File: src/rtl/wtch_ascii_sender.sv
// Streams a snapshot of the packed watch time as the ASCII frame "HH:MM:SS.CC"
// plus line terminator, one byte per valid/ready transfer.
module wtch_ascii_sender #(
   parameter bit USE_CRLF = 1'b1
) (
   input  logic        clk,
   input  logic        rst,
   input  logic [23:0] wtch_data,
   input  logic        send_req,
   output logic [7:0]  tx_data,
   output logic        tx_valid,
   input  logic        tx_ready,
   output logic        busy,
   output logic        req_lost
);

   typedef enum logic [1:0] {IDLE, CONV, SEND} state_t;

   localparam logic [3:0] LAST = USE_CRLF ? 4'd12 : 4'd11;

   state_t      state, state_nxt;
   logic [23:0] snap_p0;
   logic [31:0] dig_p1;
   logic [3:0]  idx;
   logic        xfer;
   logic        req_lost_r;

   // Two BCD digits {tens, ones}; anything above 99 saturates to 99.
   function automatic logic [7:0] to_bcd(input logic [6:0] v);
      logic [3:0] tens;
      logic [3:0] ones;
      tens = 4'd0;
      ones = 4'd9;
      if (v > 7'd99) begin
         tens = 4'd9;
      end else begin
         for (int k = 1; k <= 9; k++)
            if (v >= 7'(10 * k)) tens = 4'(k);
         ones = 4'(v - ({3'd0, tens} * 7'd10));
      end
      return {tens, ones};
   endfunction

   function automatic logic [7:0] asc(input logic [3:0] n);
      return 8'h30 + {4'h0, n};
   endfunction

   // Frame layout: H1 H0 : M1 M0 : S1 S0 . C1 C0 [CR] LF
   function automatic logic [7:0] frame_byte(input logic [3:0] i, input logic [31:0] d);
      logic [7:0] b;
      case (i)
         4'd0:    b = asc(d[31:28]);
         4'd1:    b = asc(d[27:24]);
         4'd2:    b = 8'h3A;
         4'd3:    b = asc(d[23:20]);
         4'd4:    b = asc(d[19:16]);
         4'd5:    b = 8'h3A;
         4'd6:    b = asc(d[15:12]);
         4'd7:    b = asc(d[11:8]);
         4'd8:    b = 8'h2E;
         4'd9:    b = asc(d[7:4]);
         4'd10:   b = asc(d[3:0]);
         4'd11:   b = USE_CRLF ? 8'h0D : 8'h0A;
         4'd12:   b = 8'h0A;
         default: b = 8'h00;
      endcase
      return b;
   endfunction

   assign tx_valid = (state == SEND);
   assign busy     = (state != IDLE);
   assign xfer     = tx_valid & tx_ready;
   assign tx_data  = tx_valid ? frame_byte(idx, dig_p1) : 8'h00;
   assign req_lost = req_lost_r;

   always_ff @(posedge clk) begin
      if (!rst) state <= IDLE;
      else      state <= state_nxt;
   end

   always_comb begin
      state_nxt = state;
      case (state)
         IDLE:    if (send_req) state_nxt = CONV;
         CONV:    state_nxt = SEND;
         SEND:    if (xfer && (idx == LAST)) state_nxt = IDLE;
         default: state_nxt = IDLE;
      endcase
   end

   always_ff @(posedge clk) begin
      if (!rst) begin
         snap_p0    <= 24'd0;
         dig_p1     <= 32'd0;
         idx        <= 4'd0;
         req_lost_r <= 1'b0;
      end else begin
         req_lost_r <= send_req && (state != IDLE);
         // p0: snapshot on accepted request
         if ((state == IDLE) && send_req)
            snap_p0 <= wtch_data;
         // p1: field-to-digit conversion
         if (state == CONV) begin
            dig_p1 <= {to_bcd({2'b00, snap_p0[23:19]}),
                       to_bcd({1'b0,  snap_p0[18:13]}),
                       to_bcd({1'b0,  snap_p0[12:7]}),
                       to_bcd(snap_p0[6:0])};
            idx    <= 4'd0;
         end
         if (xfer)
            idx <= (idx == LAST) ? 4'd0 : idx + 4'd1;
      end
   end

endmodule

File: config.mk
export PLATFORM = ihp-sg13g2
export DESIGN_NAME = wtch_ascii_sender
export DESIGN_NICKNAME = d
export VERILOG_FILES = /design/src/rtl/wtch_ascii_sender.sv
export SDC_FILE = /design/constraint.sdc
export NUM_CORES = 1
export LEC_CHECK = 0
export BUFFER_PORTS_ARGS = -buffer_cell sg13g2_buf_2
export CORE_ASPECT_RATIO = 0.8
export CORE_MARGIN = 35
export CORE_UTILIZATION = 55
export CTS_CLUSTER_SIZE = 5
export DETAILED_ROUTE_END_ITERATION = 10
export PLACE_DENSITY_LB_ADDON = 0.08
export SLEW_MARGIN = 20
export SYNTH_ARGS = -nofsm -noshare
export SYNTH_HDL_FRONTEND = slang
export SYNTH_SLANG_ARGS = --single-unit
File: constraint.sdc
create_clock -name clk -period 1.2 [get_ports clk]
set_clock_uncertainty 0.2 [all_clocks]
set_input_delay 0.12 -clock clk [delete_from_list [all_inputs] [get_ports clk]]
set_output_delay 0.12 -clock clk [all_outputs]
set_load 0.02 [all_outputs]
==> metrics.txt, run 1 <==
status complete, but fails checks; violated checks fanout limit, setup timing; # DRC 0; Top Family by Delay on Critical Path compound AO/OA/AOI/OAI gates; Final min period approximately 1.6 ns; crit share post-route 1.33; Clock Path Buffers 2; final setup TNS -2.62 ns; RSZ-0062 raised after global routing true; final wirelength 18600 um; Synth warnings 1; FMAX ~630 MHz; core area 12700 um2; relative slew slack 0.918; Nets around 810; hpwl dp 12600 um; synthesis-to-layout area growth 41.7%; WL per Instance roughly 24 um; Critical Path Fanout Max 7; GRT overflow 0; commonest non-fill, non-tap cells in the layout 104 x buf_1, 67 x buf_2, 59 x tiehi; initial DRC count 360; Placed Cells incl. Taps 700; hold_ws approximately 0.098 ns; drt first pass iters 5; Layout fillers approximately 490; share of cells above drive strength 1 0.277; Worst-Skew Late Latency 0.33 ns; Synth top area share 0.390; P per Cell Area 513 nW/um2; Hold WC Path Type flip-flop to flip-flop; number of global-route vias before repair roughly 4300; Pint approximately 4.3 mW; sequential share of the synthesized area 0.390; antenna-violating nets left 0; global-route wire length before repair 27700 um; Final Setup Violations 23; Setup Crit Path Kind flip-flop to output pin; dpl ws -0.0906 ns; Slew Viols, Final 0; Placement Cell Area 8530 um2; total CTS buffers 17; Power, Total 5.38 mW; vias per cell about 6.0; startpoint types flip-flop; DR vias roughly 4700; GPL Wtd Cong 0.491; crit path DAT 1.27 ns; Clock transition at path regs approximately 0.03 ns; Post-Layout Cell Count 787; worst-path cell chain buf_8 -> nand2_2 -> o21ai_1 -> a22oi_1 -> nor2_2 -> a21oi_2 -> a21oi_2 -> buf_8; TritonCTS clock tree done; Logic pwr share 0.169; Final Util 0.824; site row count 26; Static Leak 230 nW; area leader, netlist dfrbpq_1; worst vdd ir approximately 27 mV; final setup margin -0.391 ns; die area approximately 35000 um2; synthesized area 7400 um2; sequential power share 0.532; initial core utilization 0.581; I/O Pins 39; sw power 1.11 mW; Syn Inst Count 540; port bufs 36; Critical Path RT 0.88 ns; critical path endpoint category output pin; r2r setup slk -0.13 ns; Buf/Inv on CP 2; slowest CP cell dfrbpq_2; largest net degree at the start of global routing 17; aggregate global-route resource usage 0.0677; worst slew pin tran just over 0.2 ns; Clock Root Buffer buf_4; #FFs+latches synth 59; initial antenna violation count 0; clock share of power 0.298; Final Instance Area 10500 um2; Largest stage delay, worst path about 0.24 ns; most common cell after layout, fill and taps aside buf_1; CTS sink cnt around 60; switching share of power 0.207; Avg Inst Size Synth approximately 14 um2; max-fanout violation count 1; CTS HTree Levels 4; Die X between 150 and 200 um; Yosys cell types 33; Final Hold Viols 0; Area contributors post-synth dfrbpq_1 39%, a21oi_1 7.8%, o21ai_1 6.9%; number of diodes 0; die height 174 um; MaxCap Viol Count 0; # Taps 0
power groups by stage:
| stage | clock network (mW) | registers (mW) | logic (mW) |
|---|---|---|---|
| 2_1_floorplan | 0 | 2.84 | 0.473 |
| 3_3_place_gp | 0 | 2.87 | 0.605 |
| 3_5_place_dp | 0 | 2.88 | 0.622 |
| 4_1_cts | 1.62 | 2.86 | 0.821 |
| 5_1_grt | 1.71 | 2.87 | 0.982 |
| 6_report | 1.61 | 2.87 | 0.911 |
layout make-up:
| cell class | count | area, um2 | area share |
|---|---|---|---|
| tie | 61 | 443 | 0.0422 |
| sequential | 59 | 2920 | 0.279 |
| multi-input combinational | 401 | 4080 | 0.389 |
| inverter | 17 | 114 | 0.0109 |
| timing repair buffer | 227 | 2510 | 0.240 |
| clock inverter | 5 | 27.2 | 0.00259 |
| clock buffer | 17 | 392 | 0.0374 |
worst register-to-register path, delay by kind of cell, from the launching register on:
family	cells	stage delay (ns)
AO/OA/AOI/OAI	3	0.36
flip-flops	1	0.24
AND/OR/NAND/NOR	3	0.40
cells in the mapped netlist:
cell type / number
buf_2: 21
dfrbpq_1: 59
buf_1: 22
nand4_1: 4
buf_4: 11
inv_2: 1
or2_1: 4
a221oi_1: 13
nand2_1: 55
nand2_2: 1
nor2b_1: 15
nand2b_1: 19
nor3_1: 15
a21oi_1: 64
mux2_1: 6
a22oi_1: 14
nand3_1: 42
a21o_1: 2
nor3_2: 1
xnor2_1: 6
nor2_1: 47
inv_1: 16
buf_8: 7
and3_1: 2
or3_1: 1
xor2_1: 1
and2_1: 16
nor4_1: 4
tielo: 1
tiehi: 1
o21ai_1: 56
nand3b_1: 7
nor2b_2: 6
state kept, by name, indices dropped and copies added (netlist names):
| name | cells |
|---|---|
| req_lost | 1 |
| state | 2 |
| dig_p1 | 28 |
| idx | 4 |
| snap_p0 | 24 |
per-layer routing:
layer	GRT usage	wire length (um)
Metal5	0	29
Metal4	0	1080
Metal3	0.0987	7320
Metal2	0.180	10200
worst paths after layout:
path	cells after the start	endpoint	startpoint
setup / recovery	8	tx_data[1]	idx[1]
hold / removal	2	dig_p1[19]	dig_p1[19]
setup reg to reg	6	dig_p1[2]	snap_p0[5]
hold reg to reg	2	dig_p1[19]	dig_p1[19]
cells by family after synthesis:
family                 count (synthesis)  synth area share
AO/OA/AOI/OAI                        149             0.196
flip-flops                            59             0.390
AND/OR/NAND/NOR                      239             0.279
XOR/XNOR                               7            0.0137
other                                  2           0.00196
buffers and inverters                 78             0.104
multiplexers                           6            0.0147
timing repair:
item	4_1_cts	5_1_grt
endpoints found under the setup margin	39	57
hold buffers	27	0
pin swaps	50	33
setup buffers	23	25
cloned	0	0
resized for setup	102	65
endpoints found under the hold margin	42	0
No activity file was read; power rests on OpenSTA's default activity.
==> run 2: changes to the inputs <==
--- a/config.mk
+++ b/config.mk
@@ -5,10 +5,11 @@
 export SDC_FILE = /design/constraint.sdc
 export NUM_CORES = 1
 export LEC_CHECK = 0
+export ABC_AREA = 1
 export BUFFER_PORTS_ARGS = -buffer_cell sg13g2_buf_2
 export CORE_ASPECT_RATIO = 0.8
 export CORE_MARGIN = 35
-export CORE_UTILIZATION = 55
+export CORE_UTILIZATION = 53
 export CTS_CLUSTER_SIZE = 5
 export DETAILED_ROUTE_END_ITERATION = 10
 export PLACE_DENSITY_LB_ADDON = 0.08
==> run 2 against run 1 <==
Against the previous run:
- the flow still finishes with violations (fanout limit, setup timing)
- design area fell by 16%
- flip-flop and latch count unchanged
- synthesized area down 18%
- fmax fell by 4.1%
- non-clock buffer count shrank 46
- register-to-register slack better by 0.02 ns
- combinational power shrank 11%
- sequential share of layout area rose by 5.0 points
- routed wire length decreased by 23%
- global-route usage fell by 0.85 points
==> metrics.txt, run 2 <==
Top FF cell, synth dfrbpq_1 (unchanged); final setup margin -0.459 ns (was -0.391 ns); Commonest cells post-synth 68 x a21oi_1, 62 x o21ai_1, 59 x dfrbpq_1, 58 x nand2_1, 50 x inv_1 (was 64 x a21oi_1, 59 x dfrbpq_1, 56 x o21ai_1, 55 x nand2_1, 47 x nor2_1); worst vdd ir 9.82 mV (was 26.9 mV); total CTS buffers 17 (unchanged); initial core utilization 0.563 (was 0.581); hold_ws 0.0895 ns (was 0.0982 ns); Post-Layout Cell Count 684 (was 787); Nets 699 (was 812); Metal2 Wirelength 7790 um (was 10200 um); site row count 24 (was 26); Setup Crit Path Kind flip-flop to output pin (unchanged); TritonCTS clock tree done (unchanged); number of global-route vias before repair 3513 (was 4332); number of diodes 0 (unchanged); Final Setup Violations 13 (was 23); CTS sink cnt 59 (unchanged); WL Metal3 5740 um (was 7320 um); Static Leak 190 nW (was 230 nW); initial antenna violation count 0 (unchanged); startpoint types flip-flop (unchanged); status complete, but fails checks (unchanged); Clock Path Buffers 2 (unchanged); P per Cell Area 619 nW/um2 (was 513 nW/um2); synthesis-to-layout area growth 45.1% (was 41.7%); worst slew pin tran 0.195 ns (was 0.206 ns); global-route wire length before repair 21700 um (was 27700 um); aggregate global-route resource usage 0.0592 (was 0.0677); Largest regs dig_p1: 28 flops, snap_p0: 24 flops, idx: 4 flops (unchanged); MaxCap Viol Count 0 (unchanged); FMAX 603 MHz (was 629 MHz); hpwl dp 9960 um (was 12600 um); RSZ-0062 raised after global routing true (unchanged); crit path DAT 1.34 ns (was 1.27 ns); Top Metal Used Metal5 (unchanged); number of flip-flops in the largest register 28 (unchanged); commonest non-fill, non-tap cells in the layout 107 x buf_1, 62 x o21ai_1, 61 x a21oi_1 (was 104 x buf_1, 67 x buf_2, 59 x tiehi); area leader, netlist dfrbpq_1 (unchanged); Hold Path End snap_p0[19] (was dig_p1[19]); # DRC 0 (unchanged); drt first pass iters 4 (was 5); worst r2r src snap_p0[10] (was snap_p0[5]); Final min period 1.66 ns (was 1.59 ns); Synth warnings 1 (unchanged); vias per cell 5.36 (was 5.96); hold depth 2 (unchanged); GPL Wtd Cong 0.491 (about the same); most numerous cell in the Yosys netlist a21oi_1 (unchanged); Die X 190 um (was 200 um); worst hold start snap_p0[19] (was dig_p1[19]); DR vias 3665 (was 4688); port bufs 36 (unchanged); Area contributors post-synth dfrbpq_1 47%, a21oi_1 10%, o21ai_1 9.2% (was dfrbpq_1 39%, a21oi_1 7.8%, o21ai_1 6.9%); Slew Viols, Final 0 (unchanged); Yosys cell types 28 (was 33); initial DRC count 223 (was 360); Synth top area share 0.474 (was 0.390); final wirelength 14300 um (was 18600 um); r2r setup slk -0.11 ns (was -0.13 ns); Largest stage delay, worst path 0.22 ns (was 0.24 ns); Critical Path RT 0.88 ns (about the same); Worst-Skew Late Latency 0.34 ns (was 0.33 ns); Syn Inst Count 430 (was 540); most flop-heavy register dig_p1 (unchanged); share of cells above drive strength 1 0.246 (was 0.277); core area 10800 um2 (was 12700 um2); Clock transition at path regs 0.03 ns (about the same); synthesized area 6100 um2 (was 7400 um2); #FFs+latches synth 59 (unchanged); Hold WC Path Type flip-flop to flip-flop (unchanged); violated checks fanout limit, setup timing (unchanged); WL Metal4 800 um (was 1080 um); critical path endpoint category output pin (unchanged); reg2reg end dig_p1[10] (was dig_p1[2]); Avg Inst Size Synth 14.2 um2 (was 13.7 um2); Layout fillers 444 (was 494); most common cell after layout, fill and taps aside buf_1 (unchanged); sequential share of the synthesized area 0.474 (was 0.390); cell mode on critical path buf_8; antenna-violating nets left 0 (unchanged); crit share post-route 1.38 (was 1.33); GRT overflow 0 (unchanged); WL per Instance 21.0 um (was 23.7 um); worst-path cell chain buf_8 -> nor2_2 -> o21ai_1 -> nand3_1 -> nor4_2 -> a21oi_2 -> buf_8 (was buf_8 -> nand2_2 -> o21ai_1 -> a22oi_1 -> nor2_2 -> a21oi_2 -> a21oi_2 -> buf_8); largest net degree at the start of global routing 17 (unchanged); I/O Pins 39 (unchanged); die area 31500 um2 (was 34700 um2); max-fanout violation count 1 (unchanged); Final Hold Viols 0 (unchanged); slowest CP cell dfrbpq_2 (unchanged); Critical Path Fanout Max 4 (was 7); Placed Cells incl. Taps 603 (was 700); die height 166 um (was 174 um); relative slew slack 0.922 (was 0.918); Clock Root Buffer buf_4 (unchanged); # Taps 0 (unchanged); worst-case reg-to-reg path depth 8 (was 6); CTS HTree Levels 4 (unchanged)
[run 2: cell count changes after synthesis, sizes merged, moves of 15 or more]
cell / before / now
and2: 16 / 1
nand2b: 19 / 2
buf: 61 / 18
inv: 17 / 56
nand3: 42 / 16
nor2: 47 / 29
[run 2: layer usage]
layer,global-route usage,up-vias
Metal5,0,-
Metal4,0.00189,2
Metal3,0.0903,139
Metal2,0.151,1604
Metal1,-,1920
[run 2: final cells by class]
cell class / instances / area (um2) / area share
flip-flops and latches: 59 / 2920 / 0.329
clock buffers: 27 / 464 / 0.0525
inverters: 56 / 354 / 0.0400
repair buffers: 181 / 1770 / 0.199
clock inverters: 5 / 27.2 / 0.00307
tie cells: 61 / 443 / 0.0500
multi-input cells: 295 / 2880 / 0.326
[run 2: worst max-delay path, delay by kind of cell, from the launching register on]
kind	cells	cell delay (ns)
buffers and inverters	2	0.19
and+or+nand+nor	3	0.37
DFF	1	0.22
AOI/OAI and AO/OA	2	0.23
[run 2: repair_timing]
| action | in CTS | in global routing |
|---|---|---|
| hold buffers | 27 | 0 |
| endpoints found under the hold margin | 47 | 0 |
| endpoints found under the setup margin | 20 | 34 |
| cloned | 0 | 0 |
| setup buffers | 17 | 12 |
| pin swaps | 21 | 21 |
| gates resized for setup | 35 | 41 |
[run 2: report_power, final]
group,internal (mW),switching (mW),total (mW)
combinational,0.363,0.445,0.808
sequential,2.86,0.0804,2.94
clock,1.11,0.623,1.73
[run 2: worst max path at each step]
stage | start | to | slack, ns | cells past startpoint
after floorplan | snap_p0[15] | dig_p1[19] | 0.008 | 14
after global placement | idx[1] | tx_data[2] | -0.07 | 7
after detailed placement | idx[1] | tx_data[1] | -0.12 | 8
after CTS | idx[1] | tx_data[2] | -0.44 | 7
after global routing | idx[3] | tx_data[2] | -0.55 | 8
final | idx[1] | tx_data[2] | -0.46 | 7
[run 2: stage by stage]
step | utilization | setup WS, ns | TNS (ns) | total power [mW] | instance area (um2)
floorplan | - | 0.00799 | 0 | 3.36 | 6540
global placement | 0.689 | -0.0721 | -0.477 | 3.58 | 7480
detailed placement | 0.689 | -0.116 | -0.873 | 3.61 | 7480
CTS | 0.797 | -0.439 | -2.39 | 5.44 | 8640
global route | 0.817 | -0.548 | -4.01 | 5.68 | 8850
finish | 0.817 | -0.459 | -2.72 | 5.48 | 8850
[run 2: cell families after synthesis]
group / synth area share
XOR/XNOR: 0.0262
AND/OR/NAND/NOR: 0.183
AO/OA/AOI/OAI: 0.237
buffers and inverters: 0.0782
flip-flops: 0.474
other: 0.00238
==> run 3: changes to the inputs <==
--- a/config.mk
+++ b/config.mk
@@ -13,6 +13,7 @@
 export CTS_CLUSTER_SIZE = 5
 export DETAILED_ROUTE_END_ITERATION = 10
 export PLACE_DENSITY_LB_ADDON = 0.08
+export SKIP_LAST_GASP = 1
 export SLEW_MARGIN = 20
 export SYNTH_ARGS = -nofsm -noshare
 export SYNTH_HDL_FRONTEND = slang
==> run 3 against run 2 <==
Against the previous run:
- the flow still finishes with violations (fanout limit, setup timing)
- via count hardly changed
- first-iteration DRC count is 22% higher
- utilization is 0.13 points lower
- setup slack worse by 0.0083 ns
- routed wire length is 0.10% lower
- critical path type unchanged
- largest power group unchanged
==> metrics.txt, run 3 (same netlist as run 2, synthesis figures left out) <==
status complete, but fails checks (unchanged); violated checks fanout limit, setup timing (unchanged); initial antenna violation count 0 (unchanged); share of cells above drive strength 1 0.236 (was 0.246); max-fanout violation count 1 (unchanged); Final min period 1.67 ns (was 1.66 ns); synthesis-to-layout area growth 44.9% (was 45.1%); final wirelength 14300 um (about the same); worst slew pin tran 0.193 ns (was 0.195 ns); Final Hold Viols 0 (unchanged); Critical Path Fanout Max 4 (unchanged); number of diodes 0 (unchanged); Clock Path Buffers 2 (unchanged); GRT overflow 0 (unchanged); number of global-route vias before repair 3510 (was 3513); critical path endpoint category output pin (unchanged); Setup Crit Path Kind flip-flop to output pin (unchanged); P per Cell Area 619 nW/um2 (about the same); worst r2r src snap_p0[3] (was snap_p0[10]); Placement Cell Area 7480 um2 (unchanged); DR vias 3662 (was 3665); Final Instance Area 8840 um2 (was 8850 um2); # DRC 0 (unchanged); site row count 24 (unchanged); final setup margin -0.467 ns (was -0.459 ns); Worst-Skew Late Latency 0.34 ns (about the same); number of flip-flops in the largest register 28 (unchanged); largest net degree at the start of global routing 17 (unchanged); most flop-heavy register dig_p1 (unchanged); Static Leak 189 nW (was 190 nW); # Taps 0 (unchanged); crit path DAT 1.35 ns (was 1.34 ns); relative slew slack 0.923 (was 0.922); Power, Total 5.48 mW (about the same); FMAX 600 MHz (was 603 MHz); Die X 190 um (unchanged); startpoint types flip-flop (unchanged); worst-case reg-to-reg path depth 9 (was 8); crit share post-route 1.39 (was 1.38); port bufs 36 (unchanged); drt first pass iters 4 (unchanged); TritonCTS clock tree done (unchanged); Final Setup Violations 13 (unchanged); hpwl dp 9960 um (unchanged); worst vdd ir 9.81 mV (was 9.82 mV); Hold WC Path Type flip-flop to flip-flop (unchanged); global-route wire length before repair 21700 um (about the same); reg2reg end dig_p1[2] (was dig_p1[10]); Slew Viols, Final 0 (unchanged); r2r setup slk -0.11 ns (about the same); CTS HTree Levels 4 (unchanged); Nets 701 (was 699); initial core utilization 0.563 (unchanged); GPL Wtd Cong 0.491 (unchanged); antenna-violating nets left 0 (unchanged); Hold Path End snap_p0[19] (unchanged); die height 166 um (unchanged); total CTS buffers 17 (unchanged); CP startpoint idx[1] (unchanged); MaxCap Viol Count 0 (unchanged); die area 31500 um2 (unchanged); Clock transition at path regs 0.03 ns (about the same); I/O Pins 39 (unchanged); vias per cell 5.34 (was 5.36); CTS sink cnt 59 (unchanged); commonest non-fill, non-tap cells in the layout 110 x buf_1, 62 x o21ai_1, 61 x a21oi_1 (was 107 x buf_1, 62 x o21ai_1, 61 x a21oi_1); Critical Path RT 0.88 ns (about the same); aggregate global-route resource usage 0.0592 (about the same); hold depth 2 (unchanged); most common cell after layout, fill and taps aside buf_1 (unchanged); RSZ-0062 raised after global routing true (unchanged); Largest regs dig_p1: 28 flops, snap_p0: 24 flops, idx: 4 flops (unchanged); worst hold start snap_p0[19] (unchanged); initial DRC count 273 (was 223); Clock Root Buffer buf_4 (unchanged); core area 10800 um2 (unchanged); WL per Instance 20.9 um (was 21.0 um)
[run 3: layout make-up]
cell class | instances | area [um2]
clock buffers | 27 | 464
clock inverters | 5 | 27.2
fillers | 449 | 2000
inverters | 56 | 348
multi-input cells | 295 | 2880
flip-flops and latches | 59 | 2920
tie cells | 61 | 443
repair buffers | 183 | 1760
[run 3: metal layers]
metal / track usage / wire length (um) / vias up / part of all wire
Metal5: 0 / 13 / - / 0.00091
Metal4: 0.00189 / 779 / 2 / 0.054
Metal3: 0.0900 / 5720 / 135 / 0.40
Metal2: 0.151 / 7810 / 1602 / 0.55
Metal1: - / - / 1923 / -
[run 3: per-stage QoR]
stage	utilization	setup TNS (ns)	instances	setup WS [ns]	hold WS [ns]
floorplan	-	0	489	0.00799	0.0155
global placement	0.689	-0.477	603	-0.0721	0.0804
detailed placement	0.689	-0.873	603	-0.116	0.0835
CTS	0.796	-2.43	679	-0.439	0.0930
global route	0.815	-4.24	686	-0.554	0.115
finish	0.815	-2.79	686	-0.467	0.0895
[run 3: worst max path at each step]
| stage | endpoint |
|---|---|
| 6_report | tx_data[2] |
| 4_1_cts | tx_data[2] |
| 5_1_grt | tx_data[2] |
| 3_5_place_dp | tx_data[1] |
| 2_1_floorplan | dig_p1[19] |
| 3_3_place_gp | tx_data[2] |
[run 3: worst max-delay path, cell delays in order, from the launching register on]
cell and delay, ns:
dfrbpq_2 0.22, buf_8 0.09, nor2_2 0.04, o21ai_1 0.14
nand3_1 0.15, nor4_2 0.18, a21oi_2 0.09, buf_2 0.11
[run 3: timing repair]
action / in CTS / in global routing
gates resized for setup: 29 / 41
pin swaps: 20 / 18
setup buffers: 17 / 13
hold endpoints to repair: 47 / 0
cloned: 0 / 0
hold buffers: 27 / 0
setup endpoints to repair: 20 / 34
[run 3: power by group]
part           switching [mW]  internal (mW)
combinational           0.444          0.361
sequential             0.0787           2.86
clock                   0.627           1.11
